### src/rtl/led_bank_ctrl.sv
// Memory-mapped LED output bank: data/blink/control registers, blink timer,
// PWM brightness and a registered LED drive stage on the MemOrIO bus.
module led_bank_ctrl #(
  parameter int unsigned NUM_LEDS  = 24,
  parameter int unsigned BLINK_DIV = 25_000_000,
  parameter int unsigned PWM_BITS  = 4
) (
  input  logic                led_clk,
  input  logic                ledrst,
  input  logic                ledcs,
  input  logic                ledwrite,
  input  logic [3:0]          ledaddr,
  input  logic [15:0]         ledwdata,
  output logic [15:0]         ledrdata,
  output logic [NUM_LEDS-1:0] ledout
);

  localparam int unsigned BCNT_W = $clog2(BLINK_DIV);
  localparam logic [BCNT_W-1:0] BCNT_MAX = BCNT_W'(BLINK_DIV - 1);

  localparam logic [3:0] ADDR_DATA_LO  = 4'h0;
  localparam logic [3:0] ADDR_DATA_HI  = 4'h2;
  localparam logic [3:0] ADDR_BLINK_LO = 4'h4;
  localparam logic [3:0] ADDR_BLINK_HI = 4'h6;
  localparam logic [3:0] ADDR_CTRL     = 4'h8;

  // Architectural registers
  logic [NUM_LEDS-1:0] r_data;
  logic [NUM_LEDS-1:0] r_blink;
  logic                r_en;
  logic [PWM_BITS-1:0] r_duty;
  logic [BCNT_W-1:0]   r_blink_cnt;
  logic                r_blink_phase;
  logic [PWM_BITS-1:0] r_pwm_cnt;

  // Next-state and datapath wires
  logic                w_wr;
  logic                w_rd;
  logic                w_blink_wr;
  logic [NUM_LEDS-1:0] w_data_nxt;
  logic [NUM_LEDS-1:0] w_blink_nxt;
  logic                w_en_nxt;
  logic [PWM_BITS-1:0] w_duty_nxt;
  logic [BCNT_W-1:0]   w_blink_cnt_nxt;
  logic                w_blink_phase_nxt;
  logic [PWM_BITS-1:0] w_pwm_cnt_nxt;
  logic [31:0]         w_data32;
  logic [31:0]         w_blink32;
  logic [15:0]         w_ctrl16;
  logic [15:0]         w_rdata;
  logic                w_pwm_on;
  logic [NUM_LEDS-1:0] w_lit;
  logic [NUM_LEDS-1:0] w_led_nxt;

  assign w_wr       = ledcs & ledwrite;
  assign w_rd       = ledcs & ~ledwrite;
  assign w_blink_wr = w_wr & ((ledaddr == ADDR_BLINK_LO) | (ledaddr == ADDR_BLINK_HI));

  // Zero-padded 32-bit views so unimplemented LED bits read back as 0
  assign w_data32  = 32'(r_data);
  assign w_blink32 = 32'(r_blink);
  assign w_ctrl16  = 16'(r_en) | (16'(r_duty) << 4);

  // Register write decode: only the addressed 16-bit half changes
  always_comb begin
    w_data_nxt  = r_data;
    w_blink_nxt = r_blink;
    w_en_nxt    = r_en;
    w_duty_nxt  = r_duty;
    for (int unsigned i = 0; i < NUM_LEDS; i++) begin
      if (w_wr && (ledaddr == ((i < 16) ? ADDR_DATA_LO : ADDR_DATA_HI))) begin
        w_data_nxt[i] = ledwdata[i % 16];
      end
      if (w_wr && (ledaddr == ((i < 16) ? ADDR_BLINK_LO : ADDR_BLINK_HI))) begin
        w_blink_nxt[i] = ledwdata[i % 16];
      end
    end
    if (w_wr && (ledaddr == ADDR_CTRL)) begin
      w_en_nxt   = ledwdata[0];
      w_duty_nxt = ledwdata[PWM_BITS+3:4];
    end
  end

  // Readback mux; unmapped offsets read 0
  always_comb begin
    w_rdata = 16'h0000;
    case (ledaddr)
      ADDR_DATA_LO:  w_rdata = w_data32[15:0];
      ADDR_DATA_HI:  w_rdata = w_data32[31:16];
      ADDR_BLINK_LO: w_rdata = w_blink32[15:0];
      ADDR_BLINK_HI: w_rdata = w_blink32[31:16];
      ADDR_CTRL:     w_rdata = w_ctrl16;
      default:       w_rdata = 16'h0000;
    endcase
  end

  // Blink timer; a blink-mask write resyncs it so blinking LEDs restart lit
  always_comb begin
    w_blink_cnt_nxt   = r_blink_cnt + BCNT_W'(1);
    w_blink_phase_nxt = r_blink_phase;
    if (w_blink_wr) begin
      w_blink_cnt_nxt   = '0;
      w_blink_phase_nxt = 1'b1;
    end else if (r_blink_cnt == BCNT_MAX) begin
      w_blink_cnt_nxt   = '0;
      w_blink_phase_nxt = ~r_blink_phase;
    end
  end

  // PWM gate and LED pattern; full-scale duty is always on
  always_comb begin
    w_pwm_cnt_nxt = r_pwm_cnt + PWM_BITS'(1);
    w_pwm_on      = (r_duty == {PWM_BITS{1'b1}}) | (r_pwm_cnt < r_duty);
    w_lit         = r_data & (~r_blink | {NUM_LEDS{r_blink_phase}});
    w_led_nxt     = (r_en & w_pwm_on) ? w_lit : '0;
  end

  // State, readback and output registers; reset wins over any access
  always_ff @(posedge led_clk) begin
    if (ledrst) begin
      r_data        <= '0;
      r_blink       <= '0;
      r_en          <= 1'b1;
      r_duty        <= {PWM_BITS{1'b1}};
      r_blink_cnt   <= '0;
      r_blink_phase <= 1'b1;
      r_pwm_cnt     <= '0;
      ledrdata      <= 16'h0000;
      ledout        <= '0;
    end else begin
      r_data        <= w_data_nxt;
      r_blink       <= w_blink_nxt;
      r_en          <= w_en_nxt;
      r_duty        <= w_duty_nxt;
      r_blink_cnt   <= w_blink_cnt_nxt;
      r_blink_phase <= w_blink_phase_nxt;
      r_pwm_cnt     <= w_pwm_cnt_nxt;
      ledout        <= w_led_nxt;
      if (w_rd) begin
        ledrdata <= w_rdata;
      end
    end
  end

endmodule
### config.mk
export PLATFORM = asap7
export DESIGN_NAME = led_bank_ctrl
export DESIGN_NICKNAME = d
export VERILOG_FILES = /design/src/rtl/led_bank_ctrl.sv
export SDC_FILE = /design/constraint.sdc
export NUM_CORES = 1
export LEC_CHECK = 0
export ABC_AREA = 0
export BUFFER_PORTS_ARGS = -buffer_cell BUFx2_ASAP7_75t_R
export CORE_MARGIN = 1.2
export CORE_UTILIZATION = 36
export CORNER = BC
export DETAILED_ROUTE_END_ITERATION = 16
export PLACE_DENSITY = 0.66
export SLEW_MARGIN = 0
export SYNTH_ARGS = -nofsm -noshare
export SYNTH_HDL_FRONTEND = slang
export SYNTH_SLANG_ARGS = --single-unit
export TNS_END_PERCENT = 50
### constraint.sdc
# times in ps, capacitances in fF
create_clock -name led_clk -period 450 [get_ports led_clk]
set_input_delay 67.5 -clock led_clk [delete_from_list [all_inputs] [get_ports led_clk]]
set_output_delay 67.5 -clock led_clk [all_outputs]
set_load 3 [all_outputs]
### asap7_excerpts/config.mk
# Excerpt of asap7/config.mk
# A value set with ?= is a default, which the design's own settings replace.
export DONT_USE_CELLS          = *x1p*_ASAP7* *xp*_ASAP7*
export DONT_USE_CELLS          += SDF* ICG*
export PLACE_DENSITY ?= 0.60
export MIN_ROUTING_LAYER       ?= M2
export MIN_CLK_ROUTING_LAYER   ?= M4
export MAX_ROUTING_LAYER       ?= M7
### asap7_excerpts/tech.lef
# Excerpt of asap7/lef/asap7_tech_1x_201209.lef
LAYER M1
  TYPE ROUTING ;
  DIRECTION VERTICAL ;
  PITCH 0.036 ;
  WIDTH 0.018 ;
END M1
LAYER M2
  TYPE ROUTING ;
  DIRECTION HORIZONTAL ;
  WIDTH 0.018 ;
  PITCH 0.045 0.036 ;
END M2
LAYER M3
  TYPE ROUTING ;
  DIRECTION VERTICAL ;
  PITCH 0.036 ;
  WIDTH 0.018 ;
END M3
LAYER M4
  TYPE ROUTING ;
  DIRECTION HORIZONTAL ;
  PITCH 0.048 ;
  WIDTH 0.024 ;
END M4
LAYER M5
  TYPE ROUTING ;
  DIRECTION VERTICAL ;
  PITCH 0.048 ;
  WIDTH 0.024 ;
END M5
LAYER M6
  TYPE ROUTING ;
  DIRECTION HORIZONTAL ;
  PITCH 0.064 ;
  WIDTH 0.032 ;
END M6
LAYER M7
  TYPE ROUTING ;
  DIRECTION VERTICAL ;
  PITCH 0.064 ;
  WIDTH 0.032 ;
  TYPE ROUTING ;
  DIRECTION VERTICAL ;
END M7
# Excerpt of asap7/lef/asap7sc7p5t_28_R_1x_220121a.lef
SITE asap7sc7p5t
  CLASS CORE ;
  SIZE 0.054 BY 0.270 ;
END asap7sc7p5t
### asap7_excerpts/setRC.tcl
# Excerpt of asap7/setRC.tcl
# kohm/um and fF/um, for estimates until the routed wires are extracted.
set_layer_rc -layer M2 -resistance 4.62311E-02 -capacitance 1.84542E-01
set_layer_rc -layer M3 -resistance 3.63251E-02 -capacitance 1.53955E-01
set_layer_rc -layer M4 -resistance 2.03083E-02 -capacitance 1.89434E-01
set_layer_rc -layer M5 -resistance 1.93005E-02 -capacitance 1.71593E-01
set_layer_rc -layer M6 -resistance 1.18619E-02 -capacitance 1.76146E-01
set_layer_rc -layer M7 -resistance 1.25311E-02 -capacitance 1.47030E-01
set_wire_rc -signal -resistance 3.23151E-02 -capacitance 1.73323E-01
set_wire_rc -clock -resistance 5.13971E-02 -capacitance 1.44549E-01
### asap7_excerpts/cells.lib
/* Excerpt of the cell library that the flow read, with its values unchanged. Cells: for some kinds
   of gate, the type with the most total area after synthesis. It also covers part of the worst
   setup path after synthesis. Delay tables are given for some arcs of that path. Further tables are
   examples, with their first few index points only. Units and nominal conditions, the same in each
   file, are given once. Other cells, attributes and tables are omitted. */
/* asap7/lib/NLDM/asap7sc7p5t_AO_RVT_FF_nldm_211120.lib.gz */
library (asap7sc7p5t_AO_RVT_FF_nldm_211120) {
  delay_model : table_lookup;
  capacitive_load_unit (1,ff);
  leakage_power_unit : "1pW";
  time_unit : "1ps";
  voltage_unit : "1V";
  input_threshold_pct_fall : 50;
  input_threshold_pct_rise : 50;
  nom_temperature : 0;
  nom_voltage : 0.77;
  output_threshold_pct_fall : 50;
  output_threshold_pct_rise : 50;
  slew_lower_threshold_pct_fall : 10;
  slew_lower_threshold_pct_rise : 10;
  slew_upper_threshold_pct_fall : 90;
  slew_upper_threshold_pct_rise : 90;
  operating_conditions (PVT_0P77V_0C) {
    process : 1;
    temperature : 0;
    voltage : 0.77;
  }
  cell (AOI21x1_ASAP7_75t_R) {
    area : 0.11664;
    leakage_power () {
      value : 80.7926;
    }
    pin (Y) {
      direction : output;
      function : "(!A1 * !B) + (!A2 * !B)";
    }
    pin (A1) {
      direction : input;
      capacitance : 1.23979;
    }
    pin (A2) {
      direction : input;
      capacitance : 1.08977;
    }
    pin (B) {
      direction : input;
      capacitance : 1.24162;
    }
  }
}
/* asap7/lib/NLDM/asap7sc7p5t_INVBUF_RVT_FF_nldm_220122.lib.gz */
library (asap7sc7p5t_INVBUF_RVT_FF_nldm_211120) {
  lu_table_template (delay_template_7x7_x1) {
    variable_1 : input_net_transition;
    variable_2 : total_output_net_capacitance;
  }
  cell (BUFx3_ASAP7_75t_R) {
    area : 0.08748;
    pin (Y) {
      direction : output;
      function : "A";
      timing () {
        related_pin : "A";
        timing_sense : positive_unate;
        timing_type : combinational;
        cell_fall (delay_template_7x7_x1) {
          index_1 ("5, 10, 20, 40, 80, 160, 320");
          index_2 ("1.44, 2.88, 5.76, 11.52, 23.04, 46.08, 92.16");
          values ( \
            "12.1753, 13.7857, 16.5021, 21.2998, 30.376, 48.2728, 83.9723", \
            "13.7892, 15.4008, 18.1104, 22.91, 31.9999, 49.9048, 85.5989", \
            "16.8735, 18.4813, 21.196, 26.0084, 35.091, 52.977, 88.6855", \
            "21.4569, 23.1935, 26.0286, 30.9357, 40.0614, 57.9568, 93.6266", \
            "27.9178, 29.7985, 32.795, 37.8172, 47.0131, 64.9496, 100.498", \
            "36.7644, 38.8452, 42.1467, 47.4446, 56.6964, 74.5096, 110.114", \
            "49.6091, 51.953, 55.6697, 61.3955, 71.0156, 88.8578, 124.479" \
          );
        }
      }
    }
    pin (A) {
      direction : input;
      capacitance : 0.693513;
    }
  }
  cell (INVx1_ASAP7_75t_R) {
    area : 0.04374;
    leakage_power () {
      value : 32.6162;
    }
    pin (Y) {
      direction : output;
      function : "!A";
      timing () {
        related_pin : "A";
        timing_sense : negative_unate;
        timing_type : combinational;
        cell_fall (delay_template_7x7_x1) {
          index_1 ("5, 10, 20, 40, 80, 160, 320");
          index_2 ("0.72, 1.44, 2.88, 5.76, 11.52, 23.04, 46.08");
          values ( \
            "4.69356, 6.37879, 9.72935, 16.3992, 29.7051, 56.2699, 109.458", \
            "5.91043, 7.93671, 11.3697, 17.9746, 31.2557, 57.8164, 110.967", \
            "7.4414, 10.1602, 14.3589, 21.2492, 34.4354, 61.0358, 114.182", \
            "9.35102, 13.0167, 18.6943, 27.2499, 40.9069, 67.4718, 120.526", \
            "11.6061, 16.525, 24.021, 35.6269, 53.035, 80.1167, 133.667", \
            "14.0438, 20.6049, 30.6629, 45.8437, 69.4384, 104.651, 159.314", \
            "15.9662, 24.7547, 38.2493, 58.9832, 90.5531, 137.12, 207.424" \
          );
        }
      }
    }
    pin (A) {
      direction : input;
      capacitance : 0.683716;
    }
  }
}
/* asap7/lib/NLDM/asap7sc7p5t_OA_RVT_FF_nldm_211120.lib.gz */
library (asap7sc7p5t_OA_RVT_FF_nldm_211120) {
  power_lut_template (power_template_7x7_x1) {
    variable_1 : input_transition_time;
    variable_2 : total_output_net_capacitance;
  }
  cell (OA211x2_ASAP7_75t_R) {
    area : 0.11664;
    leakage_power () {
      value : 109.87;
    }
    pin (Y) {
      direction : output;
      function : "(A1 * B * C) + (A2 * B * C)";
      internal_power () {
        related_pin : "C";
        when : "(!A1 * A2 * B)";
        rise_power (power_template_7x7_x1) {
          index_1 ("5, 10, 20");
          index_2 ("1.44, 2.88, 5.76");
          values ( \
            "0.241871, 0.248194, 0.257926", \
            "0.239628, 0.245737, 0.255553", \
            "0.236844, 0.242005, 0.245015" \
          );
        }
      }
    }
    pin (A1) {
      direction : input;
      capacitance : 0.541166;
    }
    pin (A2) {
      direction : input;
      capacitance : 0.570419;
    }
    pin (B) {
      direction : input;
      capacitance : 0.437017;
    }
    pin (C) {
      direction : input;
      capacitance : 0.447261;
    }
  }
}
/* asap7/lib/NLDM/asap7sc7p5t_SIMPLE_RVT_FF_nldm_211120.lib.gz */
library (asap7sc7p5t_SIMPLE_RVT_FF_nldm_250407) {
  lu_table_template (delay_template_7x7) {
    variable_1 : input_net_transition;
    variable_2 : total_output_net_capacitance;
  }
  cell (NAND2x1_ASAP7_75t_R) {
    area : 0.08748;
    cell_leakage_power : 73.0228;
    leakage_power () {
      value : 73.0228;
    }
    pin (Y) {
      direction : output;
      function : "(!A) + (!B)";
    }
    pin (A) {
      direction : input;
      capacitance : 1.07898;
    }
    pin (B) {
      direction : input;
      capacitance : 1.08055;
    }
  }
  cell (OR4x1_ASAP7_75t_R) {
    area : 0.10206;
    pin (Y) {
      direction : output;
      function : "(A) + (B) + (C) + (D)";
      timing () {
        related_pin : "D";
        timing_sense : positive_unate;
        timing_type : combinational;
        cell_fall (delay_template_7x7) {
          index_1 ("5, 10, 20, 40, 80, 160, 320");
          index_2 ("0.72, 1.44, 2.88, 5.76, 11.52, 23.04, 46.08");
          values ( \
            "25.4774, 28.3551, 33.0621, 40.9857, 55.1036, 82.0395, 135.341", \
            "26.2724, 29.148, 33.85, 41.7729, 55.8902, 82.8226, 136.125", \
            "27.7786, 30.6621, 35.3639, 43.2724, 57.4055, 84.3501, 137.654", \
            "30.1552, 33.0999, 37.8695, 45.8455, 59.9948, 86.9274, 140.229", \
            "33.5614, 36.5843, 41.473, 49.6212, 63.9987, 91.0379, 144.367", \
            "39.403, 42.5948, 47.7187, 56.1561, 70.6351, 97.8213, 151.307", \
            "50.4451, 53.9127, 59.4377, 68.282, 83.3181, 110.779, 164.325" \
          );
        }
      }
    }
    pin (A) {
      direction : input;
      capacitance : 0.65693;
    }
    pin (B) {
      direction : input;
      capacitance : 0.613645;
    }
    pin (C) {
      direction : input;
      capacitance : 0.612334;
    }
    pin (D) {
      direction : input;
      capacitance : 0.630443;
    }
  }
}
/* asap7/lib/NLDM/asap7sc7p5t_SEQ_RVT_FF_nldm_220123.lib */
library (asap7sc7p5t_SEQ_RVT_FF_nldm_220123) {
  power_lut_template (passive_power_template_7x1) {
    variable_1 : input_transition_time;
  }
  cell (DFFHQNx1_ASAP7_75t_R) {
    area : 0.2916;
    leakage_power () {
      value : 150.698;
    }
    pin (QN) {
      direction : output;
      function : "IQN";
    }
    pin (CLK) {
      direction : input;
      capacitance : 0.52201;
      internal_power () {
        when : "(!D * !QN)";
        fall_power (passive_power_template_7x1) {
          index_1 ("5, 10, 20");
          values ( \
            "0.729938, 0.724046, 0.718802" \
          );
        }
      }
    }
    pin (D) {
      direction : input;
      capacitance : 0.62135;
    }
    ff (IQN,IQNN) {
      clocked_on : "CLK";
      next_state : "!D";
    }
  }
}
### After elaboration in Yosys (flattened, before gate mapping)

Cells that the tools add are included.

| storage, ports and cells | value |
|---|---|
| flip-flop bits (word level) | 123 |
| output and inout port bits | 40 |
| word-level logic and storage cells | 43 |

| cells by class | value |
|---|---|
| $add $sub $neg | 2 |
| $lt $le $gt $ge | 1 |
| eq/ne operators | 6 |
| muxes and demuxes | 1 |
| bitwise operators | 13 |
| reduce and logical (&&, ||, !) cells | 9 |

Operators by type and width:

| kind | number |
|---|---|
| case mux 16 bit (5 select lines) | 1 |
| adder 25 x 1 -> 25 bit, second input constant | 1 |
| equality test 25 bit, second input constant | 1 |
| bitwise AND 24 bit | 1 |
| NOT 24 bit | 1 |
| bitwise OR 24 bit | 1 |
| equality test 4 x 3 -> 1 bit, second input constant | 2 |
| equality test 4 bit, second input constant | 2 |
| bitwise OR 1 x 8 -> 8 bit | 1 |
| logical AND 1 bit | 5 |
| adder 4 x 1 -> 4 bit, second input constant | 1 |
| bitwise AND 1 bit | 4 |
| equality test 4 x 2 -> 1 bit, second input constant | 1 |
| logical NOT 4 bit | 1 |
| < comparator 4 bit | 1 |
| OR reduction 2 bit | 2 |
| NOT 1 bit | 3 |
| OR reduction 3 bit | 1 |
| bitwise OR 1 bit | 2 |

### Depth between registers and ports, before layout

| logic depth | value |
|---|---|
| depth in word-level cells | 5 |
| depth in mapped cells | 7 |
| gate-level depth less buffers | 5 |

### Worst setup path after synthesis

OpenSTA, ideal clock, no wires.

| timing path | value |
|---|---|
| path type | in2reg |
| from | input port ledaddr[1] |
| to | register r_data[21] |
| arrival | 201.1 ps |
| path slack | 233.7 ps |
| stages on the path | 7 |
| path buffers | 2 |
| path through | INVx1 OR4x1 OR2x2 BUFx3 BUFx3 NAND2x1 OA211x2 |

| on the way | value |
|---|---|
| cells in the longest elaborated chain, start to end | 2 |

Ends and longest elaborated chain:

| element | line | text |
|---|---|---|
| start, declared | 12 | `input logic [3:0] ledaddr,` |
| equality test 4 x 2 -> 1 bit | 71 | `if (w_wr && (ledaddr == ((i < 16) ? ADDR_DATA_LO : ADDR_DATA_HI))) begin` |
| logical AND 1 bit | 71 |  |
| end signal, assigned | 131 | `r_data <= w_data_nxt;` |
| end, declared | 28 | `logic [NUM_LEDS-1:0] r_data;` |

No other way between the ends.
A chain may end at the register's enable or synchronous reset.

### Final worst setup path

| timing path | value |
|---|---|
| from | register r_blink_cnt[0] |
| to | register r_blink_cnt[22] |

| on the way | value |
|---|---|
| cells in the longest elaborated chain, start to end | 2 |

Ends and longest elaborated chain:

| element | line | text |
|---|---|---|
| start, declared | 32 | `logic [BCNT_W-1:0] r_blink_cnt;` |
| start signal, assigned | 135 | `r_blink_cnt <= w_blink_cnt_nxt;` |
| parallel branches: the longest is 2 deep, another holds adder 25 x 1 -> 25 bit | -- |  |

Several ways; the timed one is not identified.

### Use of the excerpt's cells after synthesis

Cells by type:

| cell | number | area of all instances (um2) |
|---|---|---|
| DFFHQNx1 | 123 | 35.867 |
| OA211x2 | 83 | 9.681 |
| NAND2x1 | 67 | 5.861 |
| AOI21x1 | 32 | 3.732 |
| INVx1 | 77 | 3.368 |
| OR4x1 | 9 | 0.919 |
| BUFx3 | 6 | 0.525 |
| types not in the excerpt (26) | 226 | 23.109 |
| all cells | 623 | 83.062 |

### Slew, load and delay along the worst setup path after synthesis

OpenSTA, ideal clock, no wires.

| launch | value |
|---|---|
| path type | in2reg |
| arrival at the input port | 67.5 ps |

Arcs:

| cell | pins | transitions | input slew (ps) | fanout | load capacitance (fF) | arc delay (ps) |
|---|---|---|---|---|---|---|
| INVx1 | A -> Y | rise -> fall | 0.0 | 2 | 1.26 | 4.5 |
| OR4x1 | D -> Y | fall -> fall | 6.8 | 9 | 5.41 | 40.3 |
| OR2x2 | B -> Y | fall -> fall | 32.6 | 1 | 0.69 | 22.4 |
| BUFx3 | A -> Y | fall -> fall | 6.9 | 7 | 7.18 | 18.3 |
| BUFx3 | A -> Y | fall -> fall | 15.0 | 10 | 6.72 | 20.5 |
| NAND2x1 | B -> Y | fall -> rise | 14.4 | 1 | 0.44 | 7.8 |
| OA211x2 | B -> Y | rise -> rise | 12.3 | 1 | 0.62 | 19.9 |

| at the end point | value |
|---|---|
| arrival | 201.1 ps |
| required time | 434.8 ps |
| path slack | 233.7 ps |

==> summary.txt <==
FFs w/ async S/R, synth -> 0
Largest area contributor in the netlist -> DFFHQNx1
Starting density of the core -> 0.3699
Post CTS Setup Buffer Count -> 0
Fin. Hold Viols -> 0
GPL Wtd Cong -> 0.5367
CTS tree -> done
Hold depth -> 2
CTS sink cnt -> 123
Slew Limit Fails -> 0
Synth Warn # -> 1
GRT Residual Overflow -> 0
Critical path's top delay family -> simple AND/OR/NAND/NOR gates
Port-buffer cells -> 63
Drt first-iter violations -> 168
Slew @ Worst Pin -> 231.6 ps
Worst endpoint required time -> 509 ps
GRT Total Usage -> 0.06864
H-tree depth -> 4
Via count -> 5,755
Syn nets -> 647
Pwr Total -> 956.0 µW
Routed WL per cell -> 2.194 µm
# nets final -> 684
Reg area -> 35.87 µm²
Avg Cell Area, Syn -> 0.1333 µm²
Maximum count of clock buffers along a single path -> 2
TritonRoute pass-1 iters -> 3
Hold_buf cts -> 0
Setup-failing EPs final -> 0
Final period util -> 0.5510
Multi-input logic area -> 40.31 µm²
Max VDD drop -> 2.517 mV
DIE AREA -> 309.4 µm²
CP Class -> flop to flop
Post-route minimum period -> 247.9 ps
RSZ-0062 raised after global routing -> false
Rel. slew slack -> 0.2762
Cell count after synthesis -> 623
Sequential area share after synthesis -> 0.4318
Arrival time worst endpoint -> 307 ps
Die Ht -> 17.59 µm
Largest net degree at the start of global routing -> 75
CP Buf/Inv Count -> 0
Fill cells -> 1,039
CP peak stage delay -> 54 ps
Area share of the largest cell type after synthesis -> 0.4318
Layout area overhead -> 11.39%
Core area -> 224.5 µm²
Startpoint Class -> flop
Run status -> complete, no violations
CTS resizes -> 0
Clk pin slew, worst setup/hold paths -> 12 ps
CP Cell Sequence -> OR5x1, NOR2x1, AND4x1, NOR2x1, OA211x2
Antenna-violating nets left -> 0
P_leak -> 0.05639 µW
Setup ws final -> 202.1 ps
Most frequent cell after synthesis -> DFFHQNx1
Synth top cells by count -> DFFHQNx1 (123), OA211x2 (83), INVx1 (77)
Clk Latency, worst-skew pair -> 63 ps
Antenna fix cells -> 0
Mapped Area -> 83.06 µm²
Reg2Reg Depth -> 5
DRC -> 0
Clock skew -> 3.938 ps
Num ports -> 64
Share of layout cells above drive strength 1 -> 0.3493
Dominant synthesized flop cell -> DFFHQNx1
Cell variety after synth -> 33
Num rows -> 55
Power per cell area -> 10,330 nW/µm²
Crit-path most repeated cell -> NOR2x1
Critical path endpoint category -> flop
Max Fanout on Critical Path -> 24
Root cell of the clock tree -> BUFx4
CTS buffer count -> 17
Levels on crit path -> 5
Setup Total Neg Slack -> 0 ps
HP Class -> primary input to flop
FMAX -> 4033 MHz
Max-cap violations -> 0
Routed WL -> 1711 µm
Hold slack -> 25.88 ps
Synthesized flop and latch total -> 123
Ranking of synthesized cells by area -> DFFHQNx1 (43%), OA211x2 (12%), NAND2x1 (7.1%)
Pre-CTS setup slack -> 168.1 ps
First-pass GRT wire length -> 2699 µm
Critical-path top delay cell -> OA211x2
Number of global-route vias before repair -> 5,319
Die X -> 17.59 µm
Via density -> 7.378
Post-detail-place hpwl -> 1219 µm
[worst reg2reg max path: stages, from the launching register on]
cell      delay [ps]
DFFHQNx1          51
OR5x1             48
NOR2x1            12
AND4x1            28
NOR2x1            48
OA211x2           59
[area by class of cell]
class	count	area share
Clock buffer	25	0.05153
Clock inverter	4	0.003467
Inverter	77	0.03640
Multi-Input combinational cell	377	0.4357
Sequential cell	123	0.3876
Tap cell	110	0.03467
Timing Repair Buffer	64	0.05058
[flip-flops by register name, summed over array words and instances, names as in the netlist]
signal         count
r_en               1
r_data            24
r_duty             4
ledout            24
r_blink           24
r_blink_phase      1
r_blink_cnt       25
ledrdata          16
r_pwm_cnt          4
[layer usage]
layer  wire (µm)  track usage
M7             0            0
M5            50      0.01962
M3           818       0.1299
M4           179      0.02865
M2           663       0.1584
M6             0            0
[power breakdown]
| group | total, µW | leakage, µW | switching [µW] | internal (µW) |
|---|---|---|---|---|
| sequential | 433 | 0.0200 | 8.07 | 425 |
| combinational | 58.9 | 0.0317 | 34.0 | 24.8 |
| clock | 464 | 0.00470 | 169 | 296 |
[stage by stage]
| step | instance area [µm²] | cells | utilization |
|---|---|---|---|
| finish | 92.52 | 780 | 0.4121 |
| global route | 92.52 | 780 | 0.4121 |
| CTS | 92.52 | 780 | 0.4121 |
| detailed placement | 87.44 | 751 | 0.3894 |
| global placement | 87.44 | 751 | 0.3894 |
| floorplan | 83.06 | 623 | - |
[layout by cell type (no fill, tap or decap), types with 5 or more instances in the layout]
| master | count |
|---|---|
| DFFHQNx1 | 123 |
| OA211x2 | 83 |
| INVx1 | 77 |
| NAND2x1 | 67 |
| BUFx2 | 65 |
| AO21x1 | 40 |
| AOI21x1 | 32 |
| AND4x1 | 27 |
| OR3x1 | 16 |
| BUFx10 | 16 |
| AND3x1 | 14 |
| OAI21x1 | 10 |
| AND2x2 | 10 |
| OR4x1 | 9 |
| OR2x2 | 8 |
| OA22x2 | 8 |
| OA222x2 | 8 |
| AOI211x1 | 8 |
| NOR2x1 | 7 |
| OA21x2 | 6 |
| XOR2x2 | 5 |
[worst paths after layout]
path	slack, ps	startpoint	end
worst max-delay path	202	r_blink_cnt[0]$_SDFF_PP0_	r_blink_cnt[22]$_SDFF_PP0_
worst min-delay path	26	ledwdata[13]	r_data[13]$_SDFFE_PP0P_
worst max register to register	202	r_blink_cnt[0]$_SDFF_PP0_	r_blink_cnt[22]$_SDFF_PP0_
worst min register to register	41	ledrdata[3]$_SDFFE_PP0P_	ledrdata[3]$_SDFFE_PP0P_
[cells by family (layout without fill, tap and decap cells)]
| family | count (synthesis) | count (layout) | synth area share |
|---|---|---|---|
| buf+inv | 123 | 170 | 0.08285 |
| xor+xnor | 9 | 9 | 0.01755 |
| simple gates | 170 | 170 | 0.1889 |
| flops | 123 | 123 | 0.4318 |
| compound gates | 198 | 198 | 0.2789 |
No activity file was read; power rests on OpenSTA's default activity.
